[src/rtl/image_line_packer_if.sv]
`default_nettype none
// ============================================================================
// image_line_packer_if : pixel-stream valid/ready bundle into the line packer
// Revision: 1.0
// ============================================================================
interface image_line_packer_if #(
    parameter int PIX_W = 32
);
    logic             pix_valid;
    logic             pix_ready;
    logic [PIX_W-1:0] pix_data;
    logic             pix_sof;

    modport master (output pix_valid, output pix_data, output pix_sof, input  pix_ready);
    modport slave  (input  pix_valid, input  pix_data, input  pix_sof, output pix_ready);
endinterface
`default_nettype wire

[src/rtl/image_line_packer.sv]
`default_nettype none
// ============================================================================
// image_line_packer : packs a 7x7 pixel stream into seven line registers and
// pulses de_out per frame. Optional SOF checking: IMAGE_LINE_PACKER_SOF_CHECK_EN.
// Revision: 1.0
// ============================================================================
module image_line_packer #(
    parameter int PIX_W   = 32,
    parameter int MIN_GAP = 4,
    parameter int CNT_W   = 16
) (
    input  wire logic                 clk,
    input  wire logic                 reset,
    image_line_packer_if.slave        pix,
    output logic [7*PIX_W-1:0]        line_0_out,
    output logic [7*PIX_W-1:0]        line_1_out,
    output logic [7*PIX_W-1:0]        line_2_out,
    output logic [7*PIX_W-1:0]        line_3_out,
    output logic [7*PIX_W-1:0]        line_4_out,
    output logic [7*PIX_W-1:0]        line_5_out,
    output logic [7*PIX_W-1:0]        line_6_out,
    output logic                      de_out,
    output logic [CNT_W-1:0]          frames_out,
    output logic                      sof_err
);
    localparam int LINE_W = 7 * PIX_W;
    localparam int GAP_W  = (MIN_GAP > 1) ? $clog2(MIN_GAP) : 1;

    typedef enum logic [0:0] {
        S_COLLECT = 1'b0,
        S_FULL    = 1'b1
    } state_t;

    state_t             r_state;
    state_t             w_next_state;
    logic               r_ready;
    logic [5:0]         r_pix_cnt;
    logic [GAP_W-1:0]   r_gap_cnt;
    logic [PIX_W-1:0]   r_shadow [0:48];
    logic [LINE_W-1:0]  r_line   [0:6];
    logic               r_de;
    logic [CNT_W-1:0]   r_frames;

    logic               w_accept;
    logic               w_store;
    logic               w_transfer;
    logic               w_sof_err_set;
    logic [5:0]         w_wr_idx;
    logic [5:0]         w_cnt_next;

    always_comb begin
        w_next_state  = r_state;
        w_transfer    = 1'b0;
        w_accept      = pix.pix_valid && r_ready;
        w_store       = w_accept;
        w_wr_idx      = r_pix_cnt;
        w_cnt_next    = r_pix_cnt;
        w_sof_err_set = 1'b0;
`ifdef IMAGE_LINE_PACKER_SOF_CHECK_EN
        // A misplaced SOF restarts the frame at slot 0; a missing SOF drops the pixel.
        if (w_accept && pix.pix_sof && (r_pix_cnt != 6'd0)) begin
            w_wr_idx      = 6'd0;
            w_sof_err_set = 1'b1;
        end else if (w_accept && !pix.pix_sof && (r_pix_cnt == 6'd0)) begin
            w_store       = 1'b0;
            w_sof_err_set = 1'b1;
        end
`endif
        if (w_store) begin
            w_cnt_next = (w_wr_idx == 6'd48) ? 6'd0 : w_wr_idx + 6'd1;
        end
        if (r_state == S_COLLECT) begin
            if (w_store && (w_wr_idx == 6'd48)) begin
                w_next_state = S_FULL;
            end
        end else begin
            if (r_gap_cnt == '0) begin
                w_transfer   = 1'b1;
                w_next_state = S_COLLECT;
            end
        end
    end

    always_ff @(posedge clk or posedge reset) begin
        if (reset) begin
            r_state   <= S_COLLECT;
            r_ready   <= 1'b0;
            r_pix_cnt <= 6'd0;
            r_gap_cnt <= '0;
            r_de      <= 1'b0;
            r_frames  <= '0;
            for (int r = 0; r < 7; r++) begin
                r_line[r] <= '0;
            end
        end else begin
            r_state   <= w_next_state;
            r_ready   <= (w_next_state == S_COLLECT);
            r_pix_cnt <= w_cnt_next;
            r_de      <= w_transfer;
            if (r_gap_cnt != '0) begin
                r_gap_cnt <= r_gap_cnt - 1'b1;
            end
            if (w_transfer) begin
                r_gap_cnt <= GAP_W'(MIN_GAP - 1);
                r_frames  <= r_frames + 1'b1;
                for (int r = 0; r < 7; r++) begin
                    for (int c = 0; c < 7; c++) begin
                        r_line[r][(7-c)*PIX_W-1 -: PIX_W] <= r_shadow[r*7+c];
                    end
                end
            end
        end
    end

    // Every slot is rewritten before the next transfer, so no reset is needed here.
    always_ff @(posedge clk) begin
        if (w_store) begin
            r_shadow[w_wr_idx] <= pix.pix_data;
        end
    end

`ifdef IMAGE_LINE_PACKER_SOF_CHECK_EN
    logic r_sof_err;

    always_ff @(posedge clk or posedge reset) begin
        if (reset) begin
            r_sof_err <= 1'b0;
        end else if (w_sof_err_set) begin
            r_sof_err <= 1'b1;
        end
    end

    assign sof_err = r_sof_err;
`else
    logic w_unused_sof;

    assign w_unused_sof = pix.pix_sof ^ w_sof_err_set;
    assign sof_err      = 1'b0;
`endif

    assign pix.pix_ready = r_ready;
    assign de_out        = r_de;
    assign frames_out    = r_frames;
    assign line_0_out    = r_line[0];
    assign line_1_out    = r_line[1];
    assign line_2_out    = r_line[2];
    assign line_3_out    = r_line[3];
    assign line_4_out    = r_line[4];
    assign line_5_out    = r_line[5];
    assign line_6_out    = r_line[6];
endmodule
`default_nettype wire

[src/flat_wrapper.sv]
// flat-port wrapper written by rule: the top's interface ports become plain ports
module image_line_packer_flat 
#(
    parameter int PIX_W   = 32,
    parameter int MIN_GAP = 4,
    parameter int CNT_W   = 16
)
  (clk, reset, line_0_out, line_1_out, line_2_out, line_3_out, line_4_out, line_5_out, line_6_out, de_out, frames_out, sof_err, pix_pix_valid, pix_pix_data, pix_pix_sof, pix_pix_ready);
  image_line_packer_if #(.PIX_W(PIX_W)) pix_i ();
  input  wire logic clk;
  input  wire logic reset;
  output logic [7*PIX_W-1:0] line_0_out;
  output logic [7*PIX_W-1:0] line_1_out;
  output logic [7*PIX_W-1:0] line_2_out;
  output logic [7*PIX_W-1:0] line_3_out;
  output logic [7*PIX_W-1:0] line_4_out;
  output logic [7*PIX_W-1:0] line_5_out;
  output logic [7*PIX_W-1:0] line_6_out;
  output logic de_out;
  output logic [CNT_W-1:0] frames_out;
  output logic sof_err;
  input wire logic [$bits(pix_i.pix_valid)-1:0] pix_pix_valid;
  input wire logic [$bits(pix_i.pix_data)-1:0] pix_pix_data;
  input wire logic [$bits(pix_i.pix_sof)-1:0] pix_pix_sof;
  output wire logic [$bits(pix_i.pix_ready)-1:0] pix_pix_ready;
  assign pix_i.pix_valid = pix_pix_valid;
  assign pix_i.pix_data = pix_pix_data;
  assign pix_i.pix_sof = pix_pix_sof;
  assign pix_pix_ready = pix_i.pix_ready;
  image_line_packer #(.PIX_W(PIX_W), .MIN_GAP(MIN_GAP), .CNT_W(CNT_W)) u_core (.clk(clk), .reset(reset), .pix(pix_i), .line_0_out(line_0_out), .line_1_out(line_1_out), .line_2_out(line_2_out), .line_3_out(line_3_out), .line_4_out(line_4_out), .line_5_out(line_5_out), .line_6_out(line_6_out), .de_out(de_out), .frames_out(frames_out), .sof_err(sof_err));
endmodule
[config.mk]
export PLATFORM = ihp-sg13g2
export DESIGN_NAME = image_line_packer_flat
export DESIGN_NICKNAME = d
export VERILOG_FILES = /design/src/rtl/image_line_packer_if.sv /design/src/rtl/image_line_packer.sv /design/src/flat_wrapper.sv
export SDC_FILE = /design/constraint.sdc
export NUM_CORES = 2
export LEC_CHECK = 0
export ABC_AREA = 0
export BUFFER_PORTS_ARGS = -buffer_cell sg13g2_buf_2
export CAP_MARGIN = 5
export CORE_MARGIN = 20
export CORE_UTILIZATION = 58
export DETAILED_ROUTE_END_ITERATION = 8
export PLACE_DENSITY_LB_ADDON = 0.15
export SLEW_MARGIN = 0
export SYNTH_ARGS = -nofsm -noshare
export SYNTH_HDL_FRONTEND = slang
export SYNTH_SLANG_ARGS = --single-unit
[constraint.sdc]
create_clock -name clk -period 58.9 [get_ports clk]
set_clock_uncertainty 0.2 [all_clocks]
set_input_delay 8.835 -clock clk [delete_from_list [all_inputs] [get_ports clk]]
set_output_delay 8.835 -clock clk [all_outputs]
set_load 0.02 [all_outputs]
==> key figures <==
Place
  • Input/output buffers: 1620
  • GPL Wtd Cong: 0.602
  • Post-DP HPWL: 422000 um

Clock network
  • TritonCTS clock tree: built
  • Worst skew pair latency: 0.48 ns
  • Hold buffers post-CTS: 0
  • Clock Tree Root: buf_16
  • Max clock buf depth: 4
  • H-tree depth: 6
  • TritonCTS Buffers: 477
  • Total clock sinks: 3163
  • Setup Fix Bufs, Post-CTS: 0
  • Post-cts resize count: 0
  • Reg clk slew, reported paths: 0.02 ns

Global route
  • Routing usage on Metal3: 0.256
  • Metal4 Use GR: 0.00763
  • Grt Metal2 use: 0.332
  • Total gr overflow: 0
  • Initial antenna violation count: 4
  • Vias in the first global route: 74124
  • Busiest grt layer: Metal2
  • First-pass GRT wire length: 723000 um
  • Largest net degree at the start of global routing: 17
  • All-Layer GR Usage: 0.147

Setup path
  • Worst Setup SP: reset
  • Crit-path most repeated cell: buf_1
  • Critical path class: input pin to asynchronous set/reset pin
  • Max incr delay on CP: 0.32 ns
  • Reg2Reg Capture Point: line_2_out[169]
  • WP data arrival: 11.70 ns
  • Max FO, Critical Path: 8
  • Critical Path RT: 58.99 ns
  • Crit path to: line_0_out[142]
  • Startpoint types: input pin
  • Critical-path cell list: buf_2 -> inv_1 -> buf_1 -> buf_1 -> buf_1 -> buf_1 -> buf_1 -> buf_1 -> buf_1 -> buf_1 -> buf_1
  • R2r setup slk: 55.43 ns
  • Crit path max-delay cell type: buf_1
  • Register-to-Register Path Depth: 13
  • Worst R2R Start: u_core.r_state
  • Critical Path Sink Type: asynchronous set/reset pin

Layout
  • Fillers: 15522
  • Area delta synth->final: 18.1%
  • Ant diodes: 0
  • Area of the multi-input gates: 58400 um2
  • Final net count: 11100
  • Reg area: 155000 um2
  • Layout cell share with drive strength beyond 1: 0.197

Timing
  • Final setup violation count: 0
  • Unrepaired setup endpoints after global routing: false
  • Slew @ Worst Pin: 0.930 ns
  • Highest Clock Rate: 86.1 MHz
  • Tmin final: 11.61 ns
  • Pins over their fanout limit: 1
  • Hold Fails Final Rpt: 0
  • Final Cycle Share: 0.197
  • Max-slew violations: 0
  • Worst relative slew slack: 0.629
  • Total Neg Setup Slack: 0 ns

Route
  • Total number of vias: 68397
  • Initial DRC count: 3441
  • Post-route ant nets: 0
  • Vias per cell: 6.16
  • Residual DRC: 0
  • TritonRoute pass-1 iters: 5
  • DRT Wirelength: 532000 um
  • DR WL/cell: 48.0 um

Run
  • Max-Cap Viols: 0

Pwr
  • Peak VDD IR: 0.422 mV
  • PD cells: 27.7 nW/um2
  • Leak: 9850 nW
  • Overall Power: 7.47 mW

Floorplanning
  • Initial Util: 0.584
  • Die Width: 667 um
  • Core area: 391000 um2
  • Die area: 445000 um2
  • I/O pins: 1623
  • Num rows: 165
  • Chip height: 667 um
  • Tap cells: 0

Synth
  • Dominant cell type by area after synthesis: dfrbpq_1
  • Syn Std Cell Area: 228000 um2
  • Top-area cell type share of the netlist area: 0.679
  • Synth unique cells: 32
  • Syn. warnings: 1
  • Sequential element share of the synthesized area: 0.679
  • Mapped Cells: 7046
  • Top cells by area, synth: dfrbpq_1, mux2_1, buf_16, buf_8, buf_1
  • #FFs+latches synth: 3163
  • Average size of a mapped cell: 32.4 um2

Hold path
  • HP Class: flop to flop

Outcome
  • Violated checks: fanout limit
  • Status: finished with violations
==> report_power, final <==
group	total, mW	switching, mW	internal [mW]
clock	1.92	0.642	1.27
sequential	4.27	0.354	3.92
combinational	1.27	0.618	0.656
total	7.47	1.61	5.84
==> worst max-delay path: cells and delay by family <==
kind	cells	cell delay [ns]
buffers and inverters	11	2.85
==> layout make-up <==
cell class,count,area share
Clock buffer,514,0.0865
Multi-Input combinational cell,3273,0.216
Inverter,9,0.000188
Timing Repair Buffer,2571,0.0801
Tie cell,1569,0.0422
Sequential cell,3163,0.575
==> cells in the final DEF, fill, tap and decap left out, types with 10 or more instances in the layout <==
| cell type | synthesis | final |
|---|---|---|
| dfrbpq_1 | 3163 | 3163 |
| mux2_1 | 3136 | 3136 |
| buf_2 | 45 | 1620 |
| tiehi | 1 | 1568 |
| buf_1 | 162 | 951 |
| buf_16 | 202 | 514 |
| nor2_2 | 45 | 45 |
| nand2_1 | 11 | 11 |
| xnor2_1 | 11 | 11 |
| nor3_1 | 10 | 10 |
==> flip-flops by register name (all words and copies together), names as in the netlist, 16 cells and up <==
name and flops:
u_core.frames_out 16, line_4_out 224, line_5_out 224, line_0_out 224, line_3_out 224, line_2_out 224, line_6_out 224, u_core.r_shadow 1568
line_1_out 224
==> cell usage after synthesis, drive strengths merged <==
master	count
dfrbpq	3163
mux2	3136
buf	599
nor2	52
nand2	11
xnor2	11
nor3	10
inv	9
nand2b	9
or2	8
xor2	8
nand3	5
nor2b	5
nand4	4
and2	3
nand3b	3
a21o	2
o21ai	2
a22oi	1
and3	1
nor4	1
or4	1
tiehi	1
tielo	1
==> metrics by stage <==
step	util	setup WS, ns	instance area, um2	hold WS [ns]	std cells
after floorplan	-	22.99	240000	0.0507	8613
after global placement	0.630	46.88	246000	0.0666	10585
after detailed placement	0.630	46.82	246000	0.0673	10585
after CTS	0.690	47.47	270000	0.0817	11099
after global routing	0.690	47.28	270000	0.100	11099
final	0.690	47.29	270000	0.0876	11099
==> worst min-delay path by stage <==
stage	from	endpoint	slack, ns	depth (start not counted)
5_1_grt	u_core.r_gap_cnt[0]	u_core.r_gap_cnt[0]	0.1	1
3_3_place_gp	u_core.r_gap_cnt[0]	u_core.r_gap_cnt[0]	0.07	1
4_1_cts	u_core.r_gap_cnt[0]	u_core.r_gap_cnt[0]	0.08	1
2_1_floorplan	u_core.r_gap_cnt[0]	u_core.r_gap_cnt[0]	0.05	1
3_5_place_dp	u_core.frames_out[15]	u_core.frames_out[15]	0.07	1
6_report	u_core.r_gap_cnt[0]	u_core.r_gap_cnt[0]	0.09	1
==> layer usage <==
metal | vias up | share of wire | wire length (um)
Metal1 | 33857 | - | -
Metal2 | 33417 | 0.49 | 263000
Metal3 | 1107 | 0.48 | 254000
Metal4 | 16 | 0.027 | 14200
Metal5 | - | 0.0013 | 698
==> cells by family after synthesis <==
family	after synthesis	share of synthesized area
AND/OR/NAND/NOR	113	0.00501
flip-flops	3163	0.679
buffers and inverters	608	0.0656
multiplexers	3136	0.249
other	2	0.0000636
AO/OA/AOI/OAI	5	0.000238
XOR/XNOR	19	0.00121
Note: power is estimated with default switching activity, not from simulation.
